===== config.mk =====
export PLATFORM = ihp-sg13g2
export DESIGN_NAME = n_set_cache_miss_sequencer
export DESIGN_NICKNAME = d
export VERILOG_FILES = /design/src/rtl/n_set_cache_miss_sequencer.sv
export SDC_FILE = /design/constraint.sdc
export NUM_CORES = 1
export LEC_CHECK = 0
export BUFFER_PORTS_ARGS = -buffer_cell sg13g2_buf_4
export CAP_MARGIN = 20
export CORE_ASPECT_RATIO = 0.8
export CORE_UTILIZATION = 46
export CTS_CLUSTER_DIAMETER = 100
export DETAILED_ROUTE_END_ITERATION = 7
export GPL_ROUTABILITY_DRIVEN = 0
export GPL_TIMING_DRIVEN = 1
export PLACE_DENSITY = 0.74
export SYNTH_ARGS = -nofsm -noshare
export SYNTH_HDL_FRONTEND = slang
export SYNTH_SLANG_ARGS = --single-unit

===== constraint.sdc =====
create_clock -name clock_i -period 1.5 [get_ports clock_i]
set_clock_uncertainty 0.1 [all_clocks]
set_input_delay 0.375 -clock clock_i [delete_from_list [all_inputs] [get_ports clock_i]]
set_output_delay 0.375 -clock clock_i [all_outputs]
set_load 0.01 [all_outputs]

===== src/rtl/n_set_cache_miss_sequencer.sv =====
// Miss sequencer for the n-set cache: victim request, metadata read, optional write-back, fetch, commit.
// Define N_SET_CACHE_MISS_SEQ_PERF_EN to add saturating miss / write-back counters.
module n_set_cache_miss_sequencer #(
  parameter int CACHE_BLOCK_CAPACITY = 128,
  parameter int CACHE_SET_SIZE       = 4,
  parameter int BW_TAG               = 20,
  parameter int CACHE_BLOCK_WORDS    = 4,
  parameter int BW_CACHE_CAPACITY    = $clog2(CACHE_BLOCK_CAPACITY),
  parameter int BW_GRP               = $clog2(CACHE_SET_SIZE),
  parameter int BW_SET               = BW_CACHE_CAPACITY - BW_GRP,
  parameter int BW_WORD              = (CACHE_BLOCK_WORDS > 1) ? $clog2(CACHE_BLOCK_WORDS) : 1
) (
  input  logic                         clock_i,
  input  logic                         resetn_i,
  input  logic                         req_i,
  input  logic [BW_SET-1:0]            req_set_i,
  input  logic [BW_TAG-1:0]            req_tag_i,
  output logic                         busy_o,
  output logic                         done_o,
  output logic                         policy_miss_o,
  output logic                         policy_hit_o,
  output logic [BW_CACHE_CAPACITY-1:0] policy_addr_o,
  input  logic                         policy_done_i,
  input  logic [BW_CACHE_CAPACITY-1:0] policy_addr_i,
  output logic [BW_CACHE_CAPACITY-1:0] meta_addr_o,
  input  logic                         meta_valid_i,
  input  logic                         meta_dirty_i,
  input  logic [BW_TAG-1:0]            meta_tag_i,
  output logic                         meta_we_o,
  output logic [BW_TAG-1:0]            meta_tag_o,
  output logic                         mem_req_o,
  output logic                         mem_rw_o,
  output logic [BW_TAG+BW_SET-1:0]     mem_addr_o,
  output logic [BW_WORD-1:0]           mem_word_o,
  input  logic                         mem_ack_i
`ifdef N_SET_CACHE_MISS_SEQ_PERF_EN
  ,
  output logic [31:0]                  miss_count_o,
  output logic [31:0]                  wb_count_o
`endif
);

  localparam logic [BW_WORD-1:0] LAST_WORD = BW_WORD'(CACHE_BLOCK_WORDS - 1);

  // S_WBGAP is the single idle memory cycle separating the write-back burst from the fetch burst
  typedef enum logic [2:0] {
    S_IDLE,
    S_POLICY,
    S_META,
    S_WB,
    S_WBGAP,
    S_FETCH,
    S_COMMIT
  } state_t;

  state_t                         r_state;
  state_t                         w_nextState;
  logic [BW_SET-1:0]              r_set;
  logic [BW_TAG-1:0]              r_tag;
  logic [BW_CACHE_CAPACITY-1:0]   r_victim;
  logic [BW_TAG-1:0]              r_victimTag;
  logic [BW_WORD-1:0]             r_word;
  logic                           r_metaPhase;
  logic                           w_lastWord;

  assign w_lastWord = (r_word == LAST_WORD);

  always_comb begin
    w_nextState   = r_state;
    busy_o        = (r_state != S_IDLE);
    done_o        = 1'b0;
    policy_miss_o = 1'b0;
    policy_hit_o  = 1'b0;
    policy_addr_o = '0;
    meta_addr_o   = '0;
    meta_we_o     = 1'b0;
    meta_tag_o    = '0;
    mem_req_o     = 1'b0;
    mem_rw_o      = 1'b0;
    mem_addr_o    = '0;
    mem_word_o    = '0;
    case (r_state)
      S_IDLE: begin
        if (req_i) w_nextState = S_POLICY;
      end
      S_POLICY: begin
        policy_miss_o = 1'b1;
        policy_addr_o = {{BW_GRP{1'b0}}, r_set};
        if (policy_done_i) w_nextState = S_META;
      end
      S_META: begin
        meta_addr_o = r_victim;
        // Metadata arrives one cycle after the address, so decide only in the second META cycle
        if (r_metaPhase) begin
          w_nextState = (meta_valid_i && meta_dirty_i) ? S_WB : S_FETCH;
        end
      end
      S_WB: begin
        mem_req_o  = 1'b1;
        mem_rw_o   = 1'b1;
        mem_addr_o = {r_victimTag, r_set};
        mem_word_o = r_word;
        if (mem_ack_i && w_lastWord) w_nextState = S_WBGAP;
      end
      S_WBGAP: begin
        w_nextState = S_FETCH;
      end
      S_FETCH: begin
        mem_req_o  = 1'b1;
        mem_addr_o = {r_tag, r_set};
        mem_word_o = r_word;
        if (mem_ack_i && w_lastWord) w_nextState = S_COMMIT;
      end
      S_COMMIT: begin
        meta_we_o     = 1'b1;
        meta_addr_o   = r_victim;
        meta_tag_o    = r_tag;
        policy_hit_o  = 1'b1;
        policy_addr_o = r_victim;
        done_o        = 1'b1;
        w_nextState   = S_IDLE;
      end
      default: w_nextState = S_IDLE;
    endcase
  end

  always_ff @(posedge clock_i or negedge resetn_i) begin
    if (!resetn_i) begin
      r_state     <= S_IDLE;
      r_set       <= '0;
      r_tag       <= '0;
      r_victim    <= '0;
      r_victimTag <= '0;
      r_word      <= '0;
      r_metaPhase <= 1'b0;
    end else begin
      r_state <= w_nextState;
      case (r_state)
        S_IDLE: begin
          if (req_i) begin
            r_set <= req_set_i;
            r_tag <= req_tag_i;
          end
        end
        S_POLICY: begin
          if (policy_done_i) r_victim <= policy_addr_i;
        end
        S_META: begin
          r_metaPhase <= ~r_metaPhase;
          if (r_metaPhase) r_victimTag <= meta_tag_i;
        end
        S_WB, S_FETCH: begin
          if (mem_ack_i) r_word <= w_lastWord ? '0 : r_word + 1'b1;
        end
        default: ;
      endcase
    end
  end

`ifdef N_SET_CACHE_MISS_SEQ_PERF_EN
  logic [31:0] r_missCount;
  logic [31:0] r_wbCount;

  always_ff @(posedge clock_i or negedge resetn_i) begin
    if (!resetn_i) begin
      r_missCount <= '0;
      r_wbCount   <= '0;
    end else begin
      if (r_state == S_COMMIT && r_missCount != 32'hFFFF_FFFF) r_missCount <= r_missCount + 32'd1;
      if (r_state == S_WB && w_nextState == S_WBGAP && r_wbCount != 32'hFFFF_FFFF)
        r_wbCount <= r_wbCount + 32'd1;
    end
  end

  assign miss_count_o = r_missCount;
  assign wb_count_o   = r_wbCount;
`endif

endmodule


==> results of run 1 <==
-- timing repair --
action                                  CTS  global route
setup buffers                            11             4
hold buffers                              0             0
resized for setup                        50            29
pin swaps                                 5            17
endpoints found under the setup margin   66            66
-- flip-flops by register name, summed over array words and instances (netlist names) --
register     flops
r_tag           20
r_victimTag     20
r_victim         7
r_set            5
r_state          3
r_word           2
r_metaPhase      1
-- final timing paths --
path	startpoint	end	slack, ps	cells after the start
max	r_state[1]$_DFFE_PN0P_	mem_addr_o[20]	-120	5
min	req_tag_i[18]	r_tag[18]$_DFFE_PN0P_	140	2
max reg2reg	r_state[0]$_DFFE_PN0P_	r_victimTag[2]$_DFFE_PN0P_	180	5
min reg2reg	r_metaPhase$_DFFE_PN0P_	r_metaPhase$_DFFE_PN0P_	200	1
max in group asynchronous	resetn_i	r_tag[14]$_DFFE_PN0P_	790	3
min in group asynchronous	resetn_i	r_set[3]$_DFFE_PN0P_	150	1
-- final cells by class --
type	instances	share of cell area
Clock inverter	6	0.00393
Timing Repair Buffer	172	0.323
Sequential cell	58	0.343
Inverter	23	0.0151
Multi-Input combinational cell	174	0.268
Clock buffer	17	0.0472
-- kinds of logic after synthesis --
group,synth area share
buffers and inverters,0.0685
multiplexers,0.176
AO/OA/AOI/OAI,0.0682
XOR/XNOR,0.0108
AND/OR/NAND/NOR,0.148
flip-flops,0.528
-- power groups by stage --
stage	clock [mW]	combinational [mW]	sequential, mW
floorplan	0	1.37	3.39
CTS	1.29	2.58	3.51
global placement	0	2.24	3.51
finish	1.27	2.78	3.51
global route	1.36	2.97	3.59
detailed placement	0	2.28	3.52
-- placed cells by master, fill, tap and decap left out, types with 2 or more instances in the layout --
| cell | n |
|---|---|
| nor2_1 | 11 |
| nor2b_1 | 3 |
| dfrbpq_2 | 3 |
| nor2b_2 | 2 |
| xor2_1 | 2 |
| nand2_1 | 2 |
| and2_2 | 3 |
| and2_1 | 37 |
| buf_2 | 16 |
| a21o_1 | 26 |
| mux2_1 | 51 |
| buf_4 | 100 |
| inv_1 | 29 |
| buf_1 | 15 |
| nand2b_1 | 3 |
| xnor2_1 | 2 |
| and3_1 | 6 |
| nor2_2 | 12 |
| dfrbpq_1 | 55 |
| nand4_1 | 2 |
| buf_8 | 58 |
| a21oi_1 | 3 |
-- layer usage --
metal,wire length (um),vias to the layer above,GRT usage
Metal5,0,-,0
Metal4,137,0,0
Metal3,5580,32,0.138
Metal2,7190,1122,0.210
Metal1,-,1292,-
-- through the flow --
step	power [mW]	hold WS (ps)
after global placement	5.75	178
after detailed placement	5.80	181
final	7.56	136
after CTS	7.38	126
after floorplan	4.76	163
after global routing	7.93	104
==> metrics.txt, run 1 <==
# TYPE chip_impl_metric gauge
chip_impl_info{name="status",value="finished with violations"} 1
chip_impl_info{name="violated_checks",value="fanout limit, setup timing"} 1
chip_impl_metric{name="track_usage",unit=""} 0.0853
chip_impl_metric{name="power.share.clock",unit=""} 0.168
chip_impl_info{name="path_class",value="flip-flop to output pin"} 1
chip_impl_metric{name="layout.core_utilization",unit=""} 0.729
chip_impl_metric{name="power.share.sequential",unit=""} 0.465
chip_impl_info{name="critPathCaptureType",value="output pin"} 1
chip_impl_info{name="root_buffer",value="buf_4"} 1
chip_impl_metric{name="pins_over_their_fanout_limit",unit=""} 1
chip_impl_info{name="hold_class",value="input pin to flip-flop"} 1
chip_impl_metric{name="remaining_drc_errors",unit=""} 0
chip_impl_metric{name="finalWorstSetupSlack",unit="ps"} -120
chip_impl_metric{name="place_hpwl",unit="um"} 9950
chip_impl_metric{name="global_route_wire_length_before_repair",unit="um"} 19000
chip_impl_metric{name="rows",unit=""} 25
chip_impl_info{name="library_cell_occupying_the_most_area_in_the_post_synthesis_netlist",value="dfrbpq_1"} 1
chip_impl_metric{name="worst_slew_margin_rel",unit=""} 0.889
chip_impl_metric{name="sequential_cell_area_in_the_final_layout",unit="sq mm"} 0.00285
chip_impl_metric{name="total_standard_cell_area_after_synthesis",unit="sq mm"} 0.00538
chip_impl_metric{name="clk-insertion-delay-late",unit="ps"} 320
chip_impl_metric{name="setup_violations",unit=""} 62
chip_impl_metric{name="wl",unit="um"} 12900
chip_impl_info{name="critical_path.cell_chain",value="nor2b_2, and2_2, buf_8, a21o_1, buf_8"} 1
chip_impl_metric{name="dp_cells",unit=""} 412
chip_impl_metric{name="switching_share",unit=""} 0.237
chip_impl_metric{name="nFillCells",unit=""} 491
chip_impl_metric{name="portBuffers",unit=""} 126
chip_impl_metric{name="post_synth.cell_area_avg",unit="sq um"} 19.6
chip_impl_metric{name="antennaDiodeCount",unit=""} 0
chip_impl_metric{name="ir_drop_worst_vdd",unit="V"} 0.0145
chip_impl_info{name="critPathTopFamily",value="simple AND/OR/NAND/NOR gates"} 1
chip_impl_metric{name="starting_density_of_the_core",unit=""} 0.472
chip_impl_metric{name="drt_iter0_markers",unit=""} 106
chip_impl_info{name="startpoint_kind_of_the_worst_setup_timing_path",value="flip-flop"} 1
chip_impl_metric{name="seq_area_frac_synth",unit=""} 0.528
chip_impl_info{name="synth.most_common_cell",value="dfrbpq_1"} 1
chip_impl_info{name="clock_tree_from_tritoncts",value="done"} 1
chip_impl_metric{name="core-area",unit="sq mm"} 0.0114
chip_impl_metric{name="fin_area",unit="sq mm"} 0.00830
chip_impl_metric{name="arrival",unit="ps"} 1150
chip_impl_metric{name="cts.reportedPaths.clkPinSlew",unit="ps"} 30
chip_impl_metric{name="comb_power_share",unit=""} 0.368
chip_impl_metric{name="power_density",unit="mW/mm^2"} 910
chip_impl_metric{name="report.final.hold_viol_count",unit=""} 0
chip_impl_metric{name="finalMaxSlewViolations",unit=""} 0
chip_impl_metric{name="detailed_routing_iteration_count_for_the_pre_antenna_repair_pass",unit=""} 4
chip_impl_metric{name="layout.nets",unit=""} 505
chip_impl_metric{name="cpPeakStageDelay",unit="ps"} 200
chip_impl_metric{name="post_synth_num_cell_types",unit=""} 27
chip_impl_metric{name="cts.sink_count",unit=""} 58
chip_impl_metric{name="syn_inst_count",unit=""} 275
chip_impl_metric{name="yosys_warnings",unit=""} 1
chip_impl_metric{name="die_y",unit="um"} 132
chip_impl_metric{name="instances_no_fill",unit=""} 450
chip_impl_metric{name="antenna_left",unit=""} 0
chip_impl_metric{name="n_tap_cell",unit=""} 0
chip_impl_metric{name="cap_violations",unit=""} 0
chip_impl_metric{name="largest_net_degree_at_the_start_of_global_routing",unit=""} 17
chip_impl_info{name="cpMostUsedCell",value="buf_8"} 1
chip_impl_metric{name="total_of_flip_flops_plus_latches_after_synthesis",unit=""} 58
chip_impl_info{name="ys_top_cells_by_area",value="dfrbpq_1, mux2_1, and2_1"} 1
chip_impl_info{name="cpMaxStageDelayCell",value="dfrbpq_2"} 1
chip_impl_metric{name="internal_power",unit="mW"} 5.76
chip_impl_metric{name="area_of_the_die",unit="sq mm"} 0.0205
chip_impl_metric{name="leakage_component_of_the_power",unit="nW"} 285
chip_impl_metric{name="routed_via_density",unit=""} 5.44
chip_impl_metric{name="fmax",unit="GHz"} 0.617
chip_impl_metric{name="vias",unit=""} 2446
chip_impl_metric{name="mappedNetlistNets",unit=""} 334
chip_impl_info{name="unrepaired_setup_endpoints_after_global_routing",value="true"} 1
chip_impl_info{name="postSynth.topFlopCell",value="dfrbpq_1"} 1
chip_impl_metric{name="globalRoute.totalOverflow",unit=""} 0
chip_impl_metric{name="post-synth-top-area-fraction",unit=""} 0.528
chip_impl_metric{name="grt_pass1_vias",unit=""} 2616
chip_impl_metric{name="number_of_top_level_pins",unit=""} 127
chip_impl_metric{name="area_occupied_by_multi_input_gates",unit="sq mm"} 0.00222
chip_impl_metric{name="final.min_clock_period",unit="ps"} 1620
chip_impl_metric{name="share_of_cells_above_drive_strength_1",unit=""} 0.438
chip_impl_metric{name="antenna_found_initial",unit=""} 0
chip_impl_metric{name="clock_tree.htree_level_count",unit=""} 4
chip_impl_metric{name="route.detailed.wl_per_inst",unit="um"} 28.7
chip_impl_metric{name="placement.setup.worst_slack",unit="ps"} 58.4
chip_impl_metric{name="syn2layout_area_growth",unit="%"} 54.4
chip_impl_metric{name="placedInstanceArea",unit="sq mm"} 0.00725
chip_impl_metric{name="numCtsBuffers",unit=""} 17
chip_impl_metric{name="floorplan.die.width",unit="um"} 156
chip_impl_info{name="yosys-top-cells-count",value="dfrbpq_1, mux2_1, and2_1"} 1
chip_impl_metric{name="worstPathRequired",unit="ps"} 1020
chip_impl_metric{name="tightest_slew",unit="ps"} 277
chip_impl_metric{name="net-switching-power",unit="mW"} 1.79
chip_impl_metric{name="max-clock-path-buffers",unit=""} 2
chip_impl_metric{name="cp.buffers_inverters",unit=""} 2
chip_impl_metric{name="tns",unit="ps"} -5780
chip_impl_metric{name="path_max_fanout",unit=""} 8
chip_impl_metric{name="timing.final.crit_share",unit=""} 1.08
Note: power is estimated with default switching activity, not from simulation.
==> run 2, diff against run 1 <==
--- a/config.mk
+++ b/config.mk
@@ -14,6 +14,7 @@
 export GPL_ROUTABILITY_DRIVEN = 0
 export GPL_TIMING_DRIVEN = 1
 export PLACE_DENSITY = 0.74
+export SETUP_SLACK_MARGIN = 0.5
 export SYNTH_ARGS = -nofsm -noshare
 export SYNTH_HDL_FRONTEND = slang
 export SYNTH_SLANG_ARGS = --single-unit
==> run 2 against run 1 <==
The run still ends with fanout limit, setup timing unresolved. Sequential share of layout area fell by 1.4 points. Critical path depth increased by 1. Combinational power rose by 5%. Critical path type unchanged.
==> metrics.txt, run 2 (synthesized netlist as in run 1, its figures left out) <==
# TYPE chip_impl_metric gauge
chip_impl_metric{name="globalRoute.totalOverflow",unit=""} 0
chip_impl_metric{name="tns",unit="ps"} -6740
chip_impl_metric{name="die_y",unit="um"} 132
chip_impl_info{name="violated_checks",value="fanout limit, setup timing"} 1
chip_impl_metric{name="antenna_found_initial",unit=""} 0
chip_impl_info{name="critPathCaptureType",value="output pin"} 1
chip_impl_info{name="critPathTopFamily",value="buffers and inverters"} 1
chip_impl_metric{name="largest_net_degree_at_the_start_of_global_routing",unit=""} 17
chip_impl_metric{name="global_route_wire_length_before_repair",unit="um"} 19400
chip_impl_metric{name="routed_via_density",unit=""} 5.24
chip_impl_metric{name="track_usage",unit=""} 0.0855
chip_impl_metric{name="place_hpwl",unit="um"} 9820
chip_impl_metric{name="worstPathRequired",unit="ps"} 1020
chip_impl_metric{name="grt_pass1_vias",unit=""} 2769
chip_impl_metric{name="worst_r2r_setup_slack",unit="ps"} 210
chip_impl_metric{name="fmax",unit="GHz"} 0.608
chip_impl_metric{name="numCtsBuffers",unit=""} 17
chip_impl_info{name="layout_top_registers",value="r_tag: 20 flops, r_victimTag: 20 flops, r_victim: 7 flops"} 1
chip_impl_info{name="root_buffer",value="buf_4"} 1
chip_impl_metric{name="cp.buffers_inverters",unit=""} 3
chip_impl_info{name="startpoint_kind_of_the_worst_setup_timing_path",value="flip-flop"} 1
chip_impl_metric{name="pins_over_their_fanout_limit",unit=""} 1
chip_impl_metric{name="report.final.hold_viol_count",unit=""} 0
chip_impl_metric{name="cap_violations",unit=""} 0
chip_impl_metric{name="cts.sink_count",unit=""} 58
chip_impl_metric{name="cpPeakStageDelay",unit="ps"} 210
chip_impl_metric{name="share_of_cells_above_drive_strength_1",unit=""} 0.454
chip_impl_metric{name="portBuffers",unit=""} 126
chip_impl_metric{name="wl",unit="um"} 12900
chip_impl_metric{name="antennaDiodeCount",unit=""} 0
chip_impl_info{name="cpMostUsedCell",value="buf_4"} 1
chip_impl_metric{name="tightest_slew",unit="ps"} 225
chip_impl_metric{name="finalMaxSlewViolations",unit=""} 0
chip_impl_metric{name="floorplan.die.width",unit="um"} 156
chip_impl_metric{name="setup_violations",unit=""} 63
chip_impl_info{name="timing.hold.worst.start",value="req_i"} 1
chip_impl_metric{name="number_of_top_level_pins",unit=""} 127
chip_impl_metric{name="leakage_component_of_the_power",unit="nW"} 270
chip_impl_metric{name="ir_drop_worst_vdd",unit="V"} 0.00964
chip_impl_metric{name="path_max_fanout",unit=""} 7
chip_impl_metric{name="area_of_the_die",unit="sq mm"} 0.0205
chip_impl_info{name="layout.cells.most_common",value="buf_4"} 1
chip_impl_metric{name="layout.nets",unit=""} 520
chip_impl_metric{name="worstRegToRegCells",unit=""} 9
chip_impl_info{name="status",value="finished with violations"} 1
chip_impl_metric{name="drt_iter0_markers",unit=""} 107
chip_impl_metric{name="power_density",unit="mW/mm^2"} 902
chip_impl_info{name="hold_class",value="input pin to flip-flop"} 1
chip_impl_metric{name="detailed_routing_iteration_count_for_the_pre_antenna_repair_pass",unit=""} 4
chip_impl_metric{name="n_tap_cell",unit=""} 0
chip_impl_metric{name="route.detailed.wl_per_inst",unit="um"} 27.2
chip_impl_metric{name="starting_density_of_the_core",unit=""} 0.472
chip_impl_info{name="path_class",value="flip-flop to output pin"} 1
chip_impl_metric{name="post_route_worst_hold_slack",unit="ps"} 129
chip_impl_metric{name="clk-insertion-delay-late",unit="ps"} 330
chip_impl_metric{name="rows",unit=""} 25
chip_impl_metric{name="vias",unit=""} 2482
chip_impl_metric{name="final.min_clock_period",unit="ps"} 1640
chip_impl_metric{name="cts.hold.buffers_added",unit=""} 0
chip_impl_metric{name="clock_tree.htree_level_count",unit=""} 4
chip_impl_metric{name="arrival",unit="ps"} 1170
chip_impl_metric{name="timing.final.crit_share",unit=""} 1.10
chip_impl_metric{name="remaining_drc_errors",unit=""} 0
chip_impl_metric{name="worst_slew_margin_rel",unit=""} 0.910
chip_impl_metric{name="max-clock-path-buffers",unit=""} 2
chip_impl_metric{name="cts.reportedPaths.clkPinSlew",unit="ps"} 30
chip_impl_info{name="critical_path.cell_chain",value="nor2b_2, buf_4, buf_8, and3_1, a21o_1, buf_4"} 1
chip_impl_metric{name="antenna_left",unit=""} 0
chip_impl_metric{name="holdPathStages",unit=""} 3
chip_impl_metric{name="core-area",unit="sq mm"} 0.0114
chip_impl_info{name="timing.rr.end",value="r_tag[1]$_DFFE_PN0P_"} 1
chip_impl_info{name="layout.cells.most_common_list",value="buf_4, dfrbpq_1, buf_8"} 1
chip_impl_info{name="clock_tree_from_tritoncts",value="done"} 1
chip_impl_info{name="cpMaxStageDelayCell",value="dfrbpq_2"} 1
chip_impl_metric{name="finalWorstSetupSlack",unit="ps"} -145
chip_impl_metric{name="syn2layout_area_growth",unit="%"} 61.0
chip_impl_info{name="min_delay_endpoint",value="r_state[0]$_DFFE_PN0P_"} 1
chip_impl_info{name="unrepaired_setup_endpoints_after_global_routing",value="true"} 1
chip_impl_info{name="r2r-start",value="r_state[1]$_DFFE_PN0P_"} 1
[run 2: routing by layer]
layer | track usage | up-vias | wire length, um
Metal1 | - | 1334 | -
Metal2 | 0.215 | 1127 | 7250
Metal3 | 0.135 | 21 | 5570
Metal4 | 0 | 0 | 68
Metal5 | 0 | - | 0
[run 2: worst reg2reg max path, stage delays in order (launching register included)]
cell      delay, ps
dfrbpq_2        200
buf_1            80
buf_1            70
nor3_2          120
buf_1            90
buf_2            80
nand2_2         100
buf_8           120
buf_1            80
mux2_2          140
[run 2: repair_timing]
item	4_1_cts	5_1_grt
setup buffers	22	9
setup endpoints to repair	123	123
pin swaps	14	7
resized for setup	81	24
gates cloned	0	0
[run 2: power breakdown]
| group | switching, mW | internal, mW | total [mW] |
|---|---|---|---|
| Sequential | 0.353 | 3.17 | 3.52 |
| Clock | 0.477 | 0.881 | 1.36 |
| Combinational | 1.03 | 1.90 | 2.93 |
[run 2: area by class of cell]
cell class | instances | area (sq um)
clock inverters | 6 | 32.7
multi-input cells | 174 | 2260
fillers | 464 | 2730
flip-flops and latches | 58 | 2850
clock buffers | 26 | 457
repair buffers | 187 | 2930
inverters | 23 | 127
[run 2: per-stage QoR]
| stage | util | worst slack [ps] | instance area [sq um] | instances | total power, mW |
|---|---|---|---|---|---|
| floorplan | - | 296 | 5540 | 275 | 4.89 |
| detailed placement | 0.636 | 19.9 | 7240 | 411 | 5.78 |
| CTS | 0.741 | -137 | 8430 | 465 | 7.70 |
| finish | 0.760 | -145 | 8660 | 474 | 7.81 |
| global route | 0.760 | -233 | 8660 | 474 | 8.18 |
| global placement | 0.636 | 89.2 | 7240 | 411 | 5.74 |
[run 2: worst max-delay path by stage]
stage,slack (ps),endpoint,cells past startpoint,from
floorplan,300,meta_tag_o[10],6,r_state[1]$_DFFE_PN0P_
global placement,90,mem_addr_o[23],5,r_state[2]$_DFFE_PN0P_
detailed placement,20,meta_tag_o[6],5,r_state[1]$_DFFE_PN0P_
CTS,-140,mem_addr_o[16],7,r_state[1]$_DFFE_PN0P_
global route,-230,mem_addr_o[18],7,r_state[1]$_DFFE_PN0P_
finish,-140,policy_addr_o[3],6,r_state[1]$_DFFE_PN0P_
